File: src/rtl/raster_pkg.sv
// Shared types and constants for the raster walker.
// The scanner works on the integer pixel part of the 10.6 coordinates and
// re-attaches a pixel-centre fraction on the way out.
package raster_pkg;

  localparam int COORD_W = 16;
  localparam int FRAC_W  = 6;
  localparam int INT_W   = COORD_W - FRAC_W;

  // Fraction that places a coordinate at the centre of its pixel (0.5)
  localparam logic [FRAC_W-1:0] PIX_CENTER = 6'b100000;

  // Default screen resolution in pixels
  localparam int SCREEN_W = 640;
  localparam int SCREEN_H = 480;

  typedef enum logic [1:0] {
    IDLE,
    CLIP,
    SCAN
  } scan_state_t;

endpackage

File: src/rtl/bbox_clip.sv
// Clips an integer-pixel bounding box against the last valid screen column
// and row, and flags boxes that cover no on-screen pixel.
// The bounds are unsigned, so only the upper edges ever need clamping.
module bbox_clip
  import raster_pkg::*;
(
  input  logic [INT_W-1:0] xmin,
  input  logic [INT_W-1:0] xmax,
  input  logic [INT_W-1:0] ymin,
  input  logic [INT_W-1:0] ymax,
  input  logic [INT_W-1:0] xlim,
  input  logic [INT_W-1:0] ylim,
  output logic [INT_W-1:0] cxmin,
  output logic [INT_W-1:0] cxmax,
  output logic [INT_W-1:0] cymin,
  output logic [INT_W-1:0] cymax,
  output logic             empty
);

  // Clamp the upper bounds and decide whether anything is left to walk.
  // xlim/ylim are inclusive (SCREEN_W-1, SCREEN_H-1), so a start coordinate
  // past them is the same as starting at or beyond the screen size.
  always_comb begin
    cxmin = xmin;
    cymin = ymin;
    cxmax = (xmax > xlim) ? xlim : xmax;
    cymax = (ymax > ylim) ? ylim : ymax;
    empty = (xmin > cxmax) || (ymin > cymax) ||
            (xmin > xlim)  || (ymin > ylim);
  end

endmodule

File: src/rtl/bbox_scanner.sv
// Raster walker: accepts one bounding box, clips it to the screen and streams
// every covered pixel centre in raster order (x fastest) over valid/ready.
// Pixel outputs are driven straight from the cursor registers, so they stay
// put while the consumer stalls and there is no path from pix_ready to
// bbox_ready.
module bbox_scanner #(
  parameter int COORD_W  = raster_pkg::COORD_W,
  parameter int FRAC_W   = raster_pkg::FRAC_W,
  parameter int SCREEN_W = raster_pkg::SCREEN_W,
  parameter int SCREEN_H = raster_pkg::SCREEN_H
) (
  input  logic               clk,
  input  logic               rst,
  input  logic               bbox_valid,
  output logic               bbox_ready,
  input  logic [COORD_W-1:0] xmin,
  input  logic [COORD_W-1:0] xmax,
  input  logic [COORD_W-1:0] ymin,
  input  logic [COORD_W-1:0] ymax,
  output logic               pix_valid,
  input  logic               pix_ready,
  output logic [COORD_W-1:0] pix_x,
  output logic [COORD_W-1:0] pix_y,
  output logic               pix_last,
  output logic               done
);

  import raster_pkg::*;

  localparam int INT_BITS = COORD_W - FRAC_W;
  localparam logic [INT_BITS-1:0] X_LAST = INT_BITS'(SCREEN_W - 1);
  localparam logic [INT_BITS-1:0] Y_LAST = INT_BITS'(SCREEN_H - 1);

  scan_state_t state, state_nxt;

  // Integer bounds captured at accept time (fraction truncated = floor)
  logic [INT_BITS-1:0] bx_min, bx_max, by_min, by_max;

  // Clipped walk limits and the raster cursor
  logic [INT_BITS-1:0] cx_min, cx_max, cy_max;
  logic [INT_BITS-1:0] cx, cy;

  logic                done_q;
  logic                bbox_accept;
  logic                pix_fire;
  logic                at_last;

  logic [INT_BITS-1:0] clip_xmin, clip_xmax, clip_ymin, clip_ymax;
  logic                clip_empty;

  // Fraction bits of the incoming bounds are deliberately dropped
  logic                unused_frac;
  assign unused_frac = ^{xmin[FRAC_W-1:0], xmax[FRAC_W-1:0],
                         ymin[FRAC_W-1:0], ymax[FRAC_W-1:0]};

  bbox_clip u_clip (
    .xmin  (bx_min),
    .xmax  (bx_max),
    .ymin  (by_min),
    .ymax  (by_max),
    .xlim  (X_LAST),
    .ylim  (Y_LAST),
    .cxmin (clip_xmin),
    .cxmax (clip_xmax),
    .cymin (clip_ymin),
    .cymax (clip_ymax),
    .empty (clip_empty)
  );

  assign at_last = (cx == cx_max) && (cy == cy_max);
  assign done    = done_q;

  // State register; reset abandons whatever box was in flight.
  always_ff @(posedge clk) begin
    if (rst) begin
      state <= IDLE;
    end else begin
      state <= state_nxt;
    end
  end

  // Next-state decode and stream outputs, all derived from the current state
  // and cursor. bbox_ready is masked while reset is held so no box can be
  // offered into a scanner that is being cleared.
  always_comb begin
    state_nxt   = state;
    bbox_ready  = 1'b0;
    bbox_accept = 1'b0;
    pix_valid   = 1'b0;
    pix_last    = 1'b0;
    pix_x       = '0;
    pix_y       = '0;
    pix_fire    = 1'b0;

    case (state)
      IDLE: begin
        bbox_ready  = !rst;
        bbox_accept = bbox_valid && !rst;
        if (bbox_accept) begin
          state_nxt = CLIP;
        end
      end

      CLIP: begin
        state_nxt = clip_empty ? IDLE : SCAN;
      end

      SCAN: begin
        pix_valid = 1'b1;
        pix_last  = at_last;
        pix_x     = {cx, PIX_CENTER};
        pix_y     = {cy, PIX_CENTER};
        pix_fire  = pix_ready;
        if (pix_ready && at_last) begin
          state_nxt = IDLE;
        end
      end

      default: begin
        state_nxt = IDLE;
      end
    endcase
  end

  // Bound capture, cursor walk and the done pulse. done is raised on exactly
  // the transitions back to IDLE (empty clip or last pixel taken), so it can
  // never overlap a valid pixel.
  always_ff @(posedge clk) begin
    if (rst) begin
      bx_min <= '0;
      bx_max <= '0;
      by_min <= '0;
      by_max <= '0;
      cx_min <= '0;
      cx_max <= '0;
      cy_max <= '0;
      cx     <= '0;
      cy     <= '0;
      done_q <= 1'b0;
    end else begin
      done_q <= 1'b0;

      if (bbox_accept) begin
        bx_min <= xmin[COORD_W-1:FRAC_W];
        bx_max <= xmax[COORD_W-1:FRAC_W];
        by_min <= ymin[COORD_W-1:FRAC_W];
        by_max <= ymax[COORD_W-1:FRAC_W];
      end

      if (state == CLIP) begin
        cx_min <= clip_xmin;
        cx_max <= clip_xmax;
        cy_max <= clip_ymax;
        cx     <= clip_xmin;
        cy     <= clip_ymin;
        if (clip_empty) begin
          done_q <= 1'b1;
        end
      end

      if (pix_fire) begin
        if (cx < cx_max) begin
          cx <= cx + INT_BITS'(1);
        end else begin
          cx <= cx_min;
          cy <= cy + INT_BITS'(1);
        end
        if (at_last) begin
          done_q <= 1'b1;
        end
      end
    end
  end

endmodule

File: config.mk
export PLATFORM = asap7
export DESIGN_NAME = bbox_scanner
export DESIGN_NICKNAME = d
export VERILOG_FILES = /design/src/rtl/raster_pkg.sv /design/src/rtl/bbox_clip.sv /design/src/rtl/bbox_scanner.sv
export SDC_FILE = /design/constraint.sdc
export NUM_CORES = 1
export LEC_CHECK = 0
export ABC_AREA = 1
export BUFFER_PORTS_ARGS = -buffer_cell BUFx4_ASAP7_75t_R
export CORE_UTILIZATION = 63
export CORNER = BC
export CTS_CLUSTER_DIAMETER = 10
export DETAILED_ROUTE_END_ITERATION = 7
export PLACE_DENSITY = 0.88
export SYNTH_ARGS = -nofsm -noshare
export SYNTH_HDL_FRONTEND = slang
export SYNTH_SLANG_ARGS = --single-unit
File: constraint.sdc
# times in ps, capacitances in fF
create_clock -name clk -period 514 [get_ports clk]
set_input_delay 77.1 -clock clk [delete_from_list [all_inputs] [get_ports clk]]
set_output_delay 77.1 -clock clk [all_outputs]
set_load 2 [all_outputs]
=== Word level (Yosys, flattened, before mapping) ===
Cells that the tools add are included.

* Register bits: 93
* Input bits: 68
* Output and inout port bits: 36
* Word-level logic and storage cells: 59

* Add/subtract/negate cells: 2
* $lt $le $gt $ge: 7
* Eq/ne operators: 6
* Muxes and demuxes: 23
* Reduce and logical (&&, ||, !) cells: 10

{| class="wikitable"
|+ Operators with widths
! cell !! number
|-
| 2-to-1 mux 10 bit || 8
|-
| 2-to-1 mux 16 bit || 2
|-
| adder 10 x 1 -> 10 bit, second input constant || 2
|-
| equality test 10 bit || 2
|-
| > comparator 10 bit || 2
|-
| > comparator 10 bit, second input constant || 2
|-
| > comparator 10 x 9 -> 1 bit, second input constant || 2
|-
| < comparator 10 bit || 1
|-
| 2-to-1 mux 1 bit || 9
|-
| 2-to-1 mux 2 bit || 3
|-
| case mux 2 bit (3 select lines) || 1
|-
| inequality test 2 bit, second input constant || 2
|-
| logical AND 1 bit || 3
|-
| logical OR 1 bit || 3
|-
| equality test 2 x 1 -> 1 bit, second input constant || 1
|-
| equality test 2 bit, second input constant || 1
|-
| logical NOT 2 bit || 1
|-
| AND reduction 2 bit || 1
|-
| nonzero test 2 bit || 1
|-
| logical NOT 1 bit || 1
|}

=== Depth between registers and ports, before layout ===
Gate-level depths: netlist of the first run.

* Word-level depth: 10
* Gate-level depth with buffers: 14
* Depth with buffers taken out: 13

=== By module ===
A second synthesis of the first run with hierarchy kept.

* Cell total of the unflattened synthesis: 985
* Area, all modules: 112.660 µm²

{| class="wikitable"
|+ Modules (own cells, without submodules)
! module !! times used !! cells an instance !! area an instance (µm²) !! sequential area each (µm²)
|-
| bbox_scanner || 1 || 589 || 74.650 || 27.119
|-
| bbox_clip || 1 || 396 || 38.010 || 0.000
|}

=== Worst setup path after synthesis of the first run ===
Ideal clock, no wire load.

* Path kind: reg2out
* From: register cx[3]
* To: output port pix_last
* Data arrival time: 154.7 ps
* Required time: 436.9 ps
* Path slack: 282.2 ps
* Stages on the path, launching flop included: 8
* Buffers on the path: 0
* Cells stage by stage: DFFHQNx1 INVx3 NOR2x1 OR4x1 INVx1 NAND3x1 INVx2 AND5x1

* Word-level cells in the longest chain between the ends: 3

{| class="wikitable"
|+ RTL lines
! item !! RTL line !! source
|-
| start, declared || bbox_scanner.sv:41 || <nowiki>logic [INT_BITS-1:0] cx, cy;</nowiki>
|-
| start signal, assigned || bbox_scanner.sv:154 || <nowiki>cx <= clip_xmin;</nowiki>
|-
| start signal, assigned || bbox_scanner.sv:163 || <nowiki>cx <= cx + INT_BITS'(1);</nowiki>
|-
| start signal, assigned || bbox_scanner.sv:165 || <nowiki>cx <= cx_min;</nowiki>
|-
| equality test 10 bit || bbox_scanner.sv:70 || <nowiki>assign at_last = (cx == cx_max) && (cy == cy_max);</nowiki>
|-
| logical AND 1 bit || bbox_scanner.sv:70 ||
|-
| 2-to-1 mux 1 bit || bbox_scanner.sv:95 || <nowiki>case (state)</nowiki>
|-
| end, declared || bbox_scanner.sv:24 || <nowiki>output logic pix_last,</nowiki>
|}

No other way between the ends.

=== Worst setup path after layout of the first run ===
* From: register state[1]
* To: register cy[4]

* Word-level cells in the longest chain between the ends: 4
* Elaborated cells on any way between the ends: 6
* Those cells by class: eq/ne (2); mux (4)

{| class="wikitable"
|+ RTL lines
! item !! RTL line !! source
|-
| start, declared || bbox_scanner.sv:34 || <nowiki>scan_state_t state, state_nxt;</nowiki>
|-
| start signal, assigned || bbox_scanner.sv:78 || <nowiki>state <= state_nxt;</nowiki>
|-
| equality test 2 x 1 -> 1 bit || bbox_scanner.sv:150 || <nowiki>if (state == CLIP) begin</nowiki>
|-
| 2-to-1 mux 10 bit || bbox_scanner.sv:150 ||
|-
| 2-to-1 mux 10 bit || bbox_scanner.sv:162 || <nowiki>if (cx < cx_max) begin</nowiki>
|-
| 2-to-1 mux 10 bit (*) || bbox_scanner.sv:161 || <nowiki>if (pix_fire) begin</nowiki>
|-
| end signal, assigned || bbox_scanner.sv:155 || <nowiki>cy <= clip_ymin;</nowiki>
|-
| end signal, assigned || bbox_scanner.sv:166 || <nowiki>cy <= cy + INT_BITS'(1);</nowiki>
|-
| end, declared || bbox_scanner.sv:41 ||
|}

Every way passes the cells marked *; elsewhere a longest branch is shown, timed or not.
A chain may end at the register's enable or synchronous reset.

==> flow_summary.ini, run 1 <==
[synthesis]
yosysTopAreaCellShare = 0.305
ys_warn_count = 1
syn_area_per_cell_um2 = 0.120
ys_ff_latch = 92
async_reset_ff_frac = 0
synth.largest_area_cell = DFFHQNx1
syn-cell-area_um2 = 87.8
yosys.cell_count.top_type = DFFHQNx1
netlist_instances = 733
ys_seq_area_frac = 0.305
synth.area.top_cells = DFFHQNx1, OA21x2, NAND2x1, AOI21x1, XOR2x2
ys.flop_type = DFFHQNx1
synth.cells.most_frequent = DFFHQNx1, INVx1, OA21x2
netlist-cell-type-count = 40

[cts]
cts_tree = built
path_clk_slew_ps = 21
htree_levels = 3
postCtsSetupBuffers = 0
clk_latency_ps = 49
clockBufferDepth = 2
cts_buffers = 9
cts_hold_buf = 0
cts.sinks = 92
cts_resized = 0
cts_root_buffer = BUFx4

[worst_setup_path]
cp-end-kind = flip-flop
r2r-end = cy[4]
regToRegSetupSlack_ps = 171
startpoint = state[1]
worstReg2RegStart = state[1]
rr_worst_depth = 6
crit_path_end = cy[4]
worstSetupPathType = reg2reg
cp.arrival_ps = 378
cp_max_fo = 43
worstPathRequired_ps = 548
startpoint_type = flip-flop

[timing]
setup_slack_ps = 171
whs_ps = 46.3
slew_viol_final = 0
fin_setup_tns_ps = 0
fmax_ghz = 2.91
worst_pin_slew_ps = 146
setup_viol = 0
rsz0062_at_grt = false
relSlewSlack = 0.545
fin_crit_sh = 0.668
fin_crit_ps = 343
hold_viol = 0
fin_worst_skew_ps = 4.07

[placement]
hpwl_um = 1200
routabilityCongestion = 0.533
pre_cts_ws_ps = 165
port_buffers = 69
dpl_cell_area_um2 = 94.2

[worst_hold_path]
hold_path_depth = 2
min_path_type = in2reg

[drt]
dr.first_iter.drc_count = 157
route.detailed.drc = 0
num_vias = 6033
wire_per_inst_um = 1.82
dr.pass1.iters = 3
vias_per_cell = 6.96
totalWireLength_um = 1580
ant_nets = 0

[global_route]
grt_usage = 0.102
grt_max_degree = 62
grt_pass1_wl_um = 2610
first_global_vias = 5723
overflow = 0

[finish]
design_area_um2 = 96.0
syn2layout_area_growth_pct = 9.31
fin_util = 0.702
seqCellArea_um2 = 26.8
layout.nets = 844
drive_gt1_frac = 0.357
nFillCells = 700
num_antenna_cells = 0
multiInputGateArea_um2 = 52.2

[floorplanning]
core_area_um2 = 137
die_area_um2 = 191
die_h_um = 13.8
die_w_um = 13.8
start_util = 0.643
num_rows = 43
pin_count = 104

[pwr]
leakagePower_nw = 64.2
p_per_area_nw_per_um2 = 8060
ir_drop_mv = 2.98

[outcome]
status = finished clean

[job]
drv_cap = 0
==> cell usage in the layout, fill, tap and decap left out, types with 2 or more instances in the layout <==
cell,instances
BUFx4,78
AND5x1,3
OAI21x1,35
TIELOx1,10
AND2x4,2
XNOR2x2,4
AND3x1,25
OR4x1,4
BUFx3,3
AO21x1,32
AO221x1,2
INVx1,91
DFFHQNx1,92
OA21x2,86
NAND3x1,9
NOR3x1,3
AND3x2,2
NAND2x2,4
XOR2x2,35
INVx2,12
NOR2x2,3
MAJx2,3
AND2x2,19
OR2x2,2
BUFx2,4
NAND2x1,72
AOI22x1,9
BUFx12,2
OAI22x1,2
AOI21x1,49
NOR2x1,61
OA211x2,13
INVx3,2
==> registers in the layout, indices dropped and copies added, names as in the netlist <==
name and count:
bx_max 10, bx_min 10, by_max 10, by_min 10, cx 10, cx_max 10, cx_min 10, cy 10
cy_max 9, state 2, done 1
==> final cells by class <==
class                   instances  share of cell area
tie cells                      10             0.00456
flip-flops and latches         92               0.279
clock buffers                  16              0.0187
inverters                     106              0.0512
repair buffers                 72              0.0761
multi-input cells             485               0.544
well taps                      86              0.0261
==> logic make-up (layout without fill, tap and decap cells) <==
family | count (synthesis) | in the layout | share of synthesized area
AO/OA/AOI/OAI | 230 | 230 | 0.285
XOR/XNOR | 40 | 40 | 0.0732
adder cells (fa/ha/maj) | 3 | 3 | 0.00448
buffers and inverters | 155 | 194 | 0.0995
flip-flops | 92 | 92 | 0.305
other | 1 | 10 | 0.000498
AND/OR/NAND/NOR | 212 | 212 | 0.232
==> how the worst min path moves through the flow <==
| stage | start | end | slack (ps) |
|---|---|---|---|
| 4_1_cts | xmax[12] | bx_max[6] | 46 |
| 3_3_place_gp | cx_min[9] | cx_min[9] | 47 |
| 5_1_grt | ymin[6] | by_min[0] | 44 |
| 3_5_place_dp | cx_min[9] | cx_min[9] | 49 |
| 6_report | ymin[6] | by_min[0] | 46 |
| 2_1_floorplan | bx_max[2] | cx_max[2] | 46 |
==> layer usage <==
layer,GRT usage,wire length (um),up-vias
M1,-,-,2442
M2,0.250,635,3194
M3,0.198,745,349
M4,0.0219,150,48
M5,0.0295,47,0
M6,0,0,0
M7,0,0,-
==> metrics by stage <==
step | power (mW) | cells
final | 0.773 | 867
after global routing | 0.793 | 867
after CTS | 0.773 | 867
after detailed placement | 0.612 | 851
after global placement | 0.607 | 851
after floorplan | 0.583 | 742
==> where the power goes <==
group	internal, mW	switching (mW)
registers	0.300	0.0236
clock network	0.0826	0.0888
logic	0.120	0.158
total	0.503	0.271
==> critical path, cell delays in order (launching register included) <==
cell and delay (ps):
DFFHQNx1 56, INVx1 62, NOR2x1 63, BUFx3 53, NOR2x2 41, NAND2x1 13
AOI21x1 9
Note: power is estimated with default switching activity, not from simulation.
==> run 2, diff against run 1 <==
--- a/config.mk
+++ b/config.mk
@@ -5,13 +5,13 @@
 export SDC_FILE = /design/constraint.sdc
 export NUM_CORES = 1
 export LEC_CHECK = 0
-export ABC_AREA = 1
+export ABC_AREA = 0
 export BUFFER_PORTS_ARGS = -buffer_cell BUFx4_ASAP7_75t_R
-export CORE_UTILIZATION = 63
+export CORE_UTILIZATION = 52
 export CORNER = BC
 export CTS_CLUSTER_DIAMETER = 10
 export DETAILED_ROUTE_END_ITERATION = 7
-export PLACE_DENSITY = 0.88
+export PLACE_DENSITY = 0.79
 export SYNTH_ARGS = -nofsm -noshare
 export SYNTH_HDL_FRONTEND = slang
 export SYNTH_SLANG_ARGS = --single-unit
==> constraint.sdc (replaced) <==
# times in ps, capacitances in fF
create_clock -name clk -period 290 [get_ports clk]
set_input_delay 43.5 -clock clk [delete_from_list [all_inputs] [get_ports clk]]
set_output_delay 43.5 -clock clk [all_outputs]
set_load 2 [all_outputs]
==> run 2 against run 1 <==
Net effect:
- global-route usage decreased by 0.17 points
- register-to-register slack got worse by 140 ps
- flip-flop and latch count unchanged
- largest cell class unchanged
- power increased by 75%
- synthesized cell count decreased by 11%
- hold slack got worse by 28 ps
- core utilization decreased by 12 points
- critical endpoint is now pix_last
==> flow_summary.ini, run 2 <==
[placement]
dp_cells = 775
hpwl_um = 1270
port_buffers = 69
routabilityCongestion = 0.581

[timing]
rsz0062_at_grt = false
fmax_ghz = 3.53
whs_ps = 18.1
slew_viol_final = 0
relSlewSlack = 0.580
fin_worst_skew_ps = 3.21
worst_pin_slew_ps = 134
hold_viol = 0
fin_crit_ps = 283
fin_setup_tns_ps = 0
fin_crit_sh = 0.977
setup_viol = 0

[drt]
route.detailed.drc = 0
wl_m2_um = 703
dr.pass1.iters = 4
totalWireLength_um = 1720
wire_per_inst_um = 2.17
vias_per_cell = 7.91
num_vias = 6278
wl_m4_um = 184
ant_nets = 0
dr_wl_m3_um = 786
dr.first_iter.drc_count = 208

[synthesis]
ys.flop_type = DFFHQNx1
yosysTopAreaCellShare = 0.330
synth.area.top_cells = DFFHQNx1, OA211x2, AO21x1, AND3x1, BUFx2
ys_seq_area_frac = 0.330
async_reset_ff_frac = 0
netlist_instances = 656
syn_area_per_cell_um2 = 0.124
ys_ff_latch = 92
synth.cells.most_frequent = DFFHQNx1, INVx1, OA211x2
ys_warn_count = 1
syn-cell-area_um2 = 81.4
synth.largest_area_cell = DFFHQNx1
netlist-cell-type-count = 40
yosys.cell_count.top_type = DFFHQNx1

[pwr]
p_per_area_nw_per_um2 = 15000
power_mw = 1.35
leakagePower_nw = 58.0
ir_drop_mv = 4.56

[finish]
layout.nets = 765
num_antenna_cells = 0
syn2layout_area_growth_pct = 10.9
final_cell_mix = DFFHQNx1, BUFx4, INVx1, OA211x2, AO21x1
final_cell_count_no_fill = 794
layout_commonest_cell = DFFHQNx1
multiInputGateArea_um2 = 46.2
drive_gt1_frac = 0.362
seqCellArea_um2 = 27.0
nFillCells = 804

[worst_hold_path]
min_path_type = in2reg

[floorplanning]
num_rows = 46
die_w_um = 14.5
core_area_um2 = 155
die_area_um2 = 210
pin_count = 104
start_util = 0.525
die_h_um = 14.5

[global_route]
grt_max_degree = 91
first_global_vias = 5611
grt_usage = 0.101
overflow = 0
grt_pass1_wl_um = 2770

[outcome]
status = finished clean

[worst_setup_path]
worstSetupPathType = reg2out
cp_max_fo = 6
cp-end-kind = output port
worstPathRequired_ps = 247
startpoint_type = flip-flop
cp.arrival_ps = 240

[cts]
cts_tree = built
cts.sinks = 92
htree_levels = 3
clk_latency_ps = 49
cts_hold_buf = 0
clockBufferDepth = 2
path_clk_slew_ps = 21
cts_buffers = 9
cts_root_buffer = BUFx4

[job]
drv_cap = 0
## run 2: cell count changes after synthesis, moves of 15 or more
cell	before	now
AO21x1	32	54
OR3x1	1	30
OA211x2	13	75
NOR2x1	61	17
NAND2x1	72	32
BUFx2	42	57
AND4x1	0	15
OAI21x1	35	8
XOR2x2	35	3
AOI21x1	49	5
OA21x2	86	13
AND3x1	25	52
INVx1	91	76
## run 2: worst max-delay path, stage by stage (launching register included)
cell      delay, ps
DFFHQNx2         54
XNOR2x2          24
AND4x1           22
AND4x1           22
AND4x1           31
AND2x2           19
BUFx4            18
## run 2: cell families after synthesis
group                     count (synthesis)  share of synthesized area
xor gates and xnor gates                 20                     0.0398
AOI/OAI and AO/OA                       213                      0.315
and+or+nand+nor                         189                      0.213
other                                     1                   0.000538
buffers and inverters                   141                      0.102
DFF                                      92                      0.330
## run 2: report_power, final
group	internal, mW	switching [mW]
sequential	0.539	0.0497
combinational	0.208	0.216
clock	0.178	0.164
## run 2: metrics by stage
stage          worst slack (ps)  instance area [um^2]   util
2_1_floorplan              55.7                  81.8      -
3_5_place_dp               31.5                  87.7  0.566
3_3_place_gp               32.1                  87.7  0.566
6_report                   6.63                  90.2  0.582
5_1_grt                   0.961                  90.2  0.582
4_1_cts                   0.357                  89.8  0.580
## run 2: repair_timing
item | 4_1_cts | 5_1_grt
endpoints found under the setup margin | 0 | 1
setup buffers | 0 | 3
resized for setup | 0 | 10
## run 2: layout make-up
cell class,count,area share
clock buffers,15,0.0228
inverters,77,0.0376
multi-input cells,422,0.512
clock inverters,1,0.000808
flip-flops and latches,92,0.299
repair buffers,85,0.0936
well taps,92,0.0297
tie cells,10,0.00485
## run 2: final timing paths
| check | start | end | slack (ps) | cells after the start |
|---|---|---|---|---|
| worst max-delay path | cy[6] | pix_last | 7 | 6 |
| worst max register to register | cx[4] | cy[8] | 33 | 7 |
| worst min register to register | cx_max[7] | cx_max[7] | 42 | 1 |
| worst min-delay path | ymin[15] | by_min[9] | 18 | 2 |
## run 2: metal layers
metal	track usage	vias to the layer above	share of wire
M1	-	2417	-
M2	0.257	3372	0.41
M3	0.183	440	0.46
M4	0.0226	49	0.11
M5	0.0283	0	0.027
M6	0	0	0
M7	0	-	0
==> run 3, diff against run 2 <==
--- a/config.mk
+++ b/config.mk
@@ -7,11 +7,10 @@
 export LEC_CHECK = 0
 export ABC_AREA = 0
 export BUFFER_PORTS_ARGS = -buffer_cell BUFx4_ASAP7_75t_R
-export CORE_UTILIZATION = 52
+export CORE_UTILIZATION = 34
 export CORNER = BC
 export CTS_CLUSTER_DIAMETER = 10
 export DETAILED_ROUTE_END_ITERATION = 7
-export PLACE_DENSITY = 0.79
 export SYNTH_ARGS = -nofsm -noshare
 export SYNTH_HDL_FRONTEND = slang
 export SYNTH_SLANG_ARGS = --single-unit
==> constraint.sdc (replaced) <==
# times in ps, capacitances in fF
create_clock -name clk -period 310 [get_ports clk]
set_input_delay 46.5 -clock clk [delete_from_list [all_inputs] [get_ports clk]]
set_output_delay 46.5 -clock clk [all_outputs]
set_load 2 [all_outputs]
==> run 3 against run 2 <==
Net effect:
- sequential share of layout area is 0.41 points lower
- combinational power is 6.4% lower
- setup slack better by 6.4 ps
- critical endpoint unchanged
- clock power is 2% higher
- hold slack better by 0.53 ps
==> flow_summary.ini, run 3 (same netlist as run 2, synthesis figures left out) <==
[pwr]
p_per_area_nw_per_um2 = 14200
ir_drop_mv = 5.22
leakagePower_nw = 57.2

[cts]
htree_levels = 3
postCtsSetupBuffers = 0
cts_resized = 0
cts_hold_buf = 0
clockBufferDepth = 2
cts.sinks = 92
cts_root_buffer = BUFx4
path_clk_slew_ps = 25
cts_buffers = 9
cts_tree = built
clk_latency_ps = 51

[drt]
num_vias = 6119
ant_nets = 0
vias_per_cell = 7.56
wire_per_inst_um = 2.31
dr.pass1.iters = 4
totalWireLength_um = 1870
dr.first_iter.drc_count = 202
route.detailed.drc = 0

[finish]
syn2layout_area_growth_pct = 11.9
nFillCells = 1127
layout_commonest_cell = DFFHQNx1
num_antenna_cells = 0
layout.nets = 760
drive_gt1_frac = 0.343
final_cell_mix = DFFHQNx1, BUFx4, INVx1
fin_util = 0.391

[placement]
hpwl_um = 1380
port_buffers = 69
routabilityCongestion = 0.528

[floorplanning]
die_area_um2 = 305
pin_count = 104
die_w_um = 17.5
num_rows = 56
start_util = 0.350
core_area_um2 = 233
die_h_um = 17.5

[global_route]
grtUsagem4 = 0.0193
grt_use_m2 = 0.193
grt_max_degree = 91
grt-busiest-layer = M2
m3_usage = 0.130
first_global_vias = 5576
grt_pass1_wl_um = 2900
overflow = 0
grt_usage = 0.0739

[timing]
relSlewSlack = 0.581
fin_setup_tns_ps = 0
setup_viol = 0
hold_viol = 0
fmax_ghz = 3.37
rsz0062_at_grt = false
slew_viol_final = 0
fin_crit_ps = 297
worst_pin_slew_ps = 134
fin_worst_skew_ps = 4.66
fin_crit_sh = 0.958

[worst_setup_path]
worstSetupPathType = reg2out
cp.arrival_ps = 251
cp.buffers_inverters = 1
max_stage_delay_ps = 60
crit_path_frequent_cell = AND4x1
crit_family = simple AND/OR/NAND/NOR gates
cp_slowest_cell = DFFHQNx1
path_cells = XNOR2x2 > AND4x1 > AND4x1 > AND4x1 > AND2x2 > BUFx4
cp-end-kind = output port
startpoint_type = flip-flop
cp_max_fo = 7
worstPathRequired_ps = 264

[worst_hold_path]
min_path_type = in2reg

[job]
drv_cap = 0

[outcome]
status = finished clean
run 3: final timing paths:
path                   from        end  slack, ps  cells past startpoint
setup reg to reg      cx[5]      cy[8]         48                      7
hold reg to reg   cy_max[4]  cy_max[4]         43                      1
hold / removal      xmin[8]  bx_min[2]         19                      2
setup / recovery      cy[4]   pix_last         13                      6
run 3: power by group:
part | switching, mW | leakage [nW] | internal [mW] | total (mW)
logic | 0.204 | 40.2 | 0.193 | 0.397
clock network | 0.181 | 2.01 | 0.169 | 0.350
registers | 0.0453 | 15.0 | 0.503 | 0.548
total | 0.430 | 57.2 | 0.866 | 1.30
run 3: cell type report:
cell class                      count  area [um^2]  share of cell area
Clock buffer                       11         1.79              0.0197
Clock inverter                      5         1.14              0.0125
Tie cell                           10        0.437             0.00480
Multi-Input combinational cell    422         46.2               0.507
Tap cell                          112         3.27              0.0359
Inverter                           77         3.38              0.0372
Sequential cell                    92         26.8               0.295
Timing Repair Buffer               80         8.00              0.0879
run 3: per-stage QoR:
stage / std cells / hold WS, ps / power [mW] / cell area (um^2) / setup WS [ps]
6_report: 809 / 18.7 / 1.30 / 91.0 / 13.0
5_1_grt: 809 / 14.1 / 1.33 / 91.0 / 4.52
4_1_cts: 809 / 17.2 / 1.30 / 91.0 / 12.7
3_5_place_dp: 793 / 41.6 / 0.962 / 88.1 / 50.9
3_3_place_gp: 793 / 41.7 / 0.959 / 88.1 / 52.8
2_1_floorplan: 665 / 39.0 / 0.914 / 81.8 / 75.7
run 3: layer usage:
| layer | vias up | routed length, um |
|---|---|---|
| M2 | 3351 | 853 |
| M3 | 324 | 810 |
| M4 | 39 | 156 |
| M5 | 0 | 44 |
| M6 | 0 | 0 |
| M1 | 2405 | - |
| M7 | - | 0 |
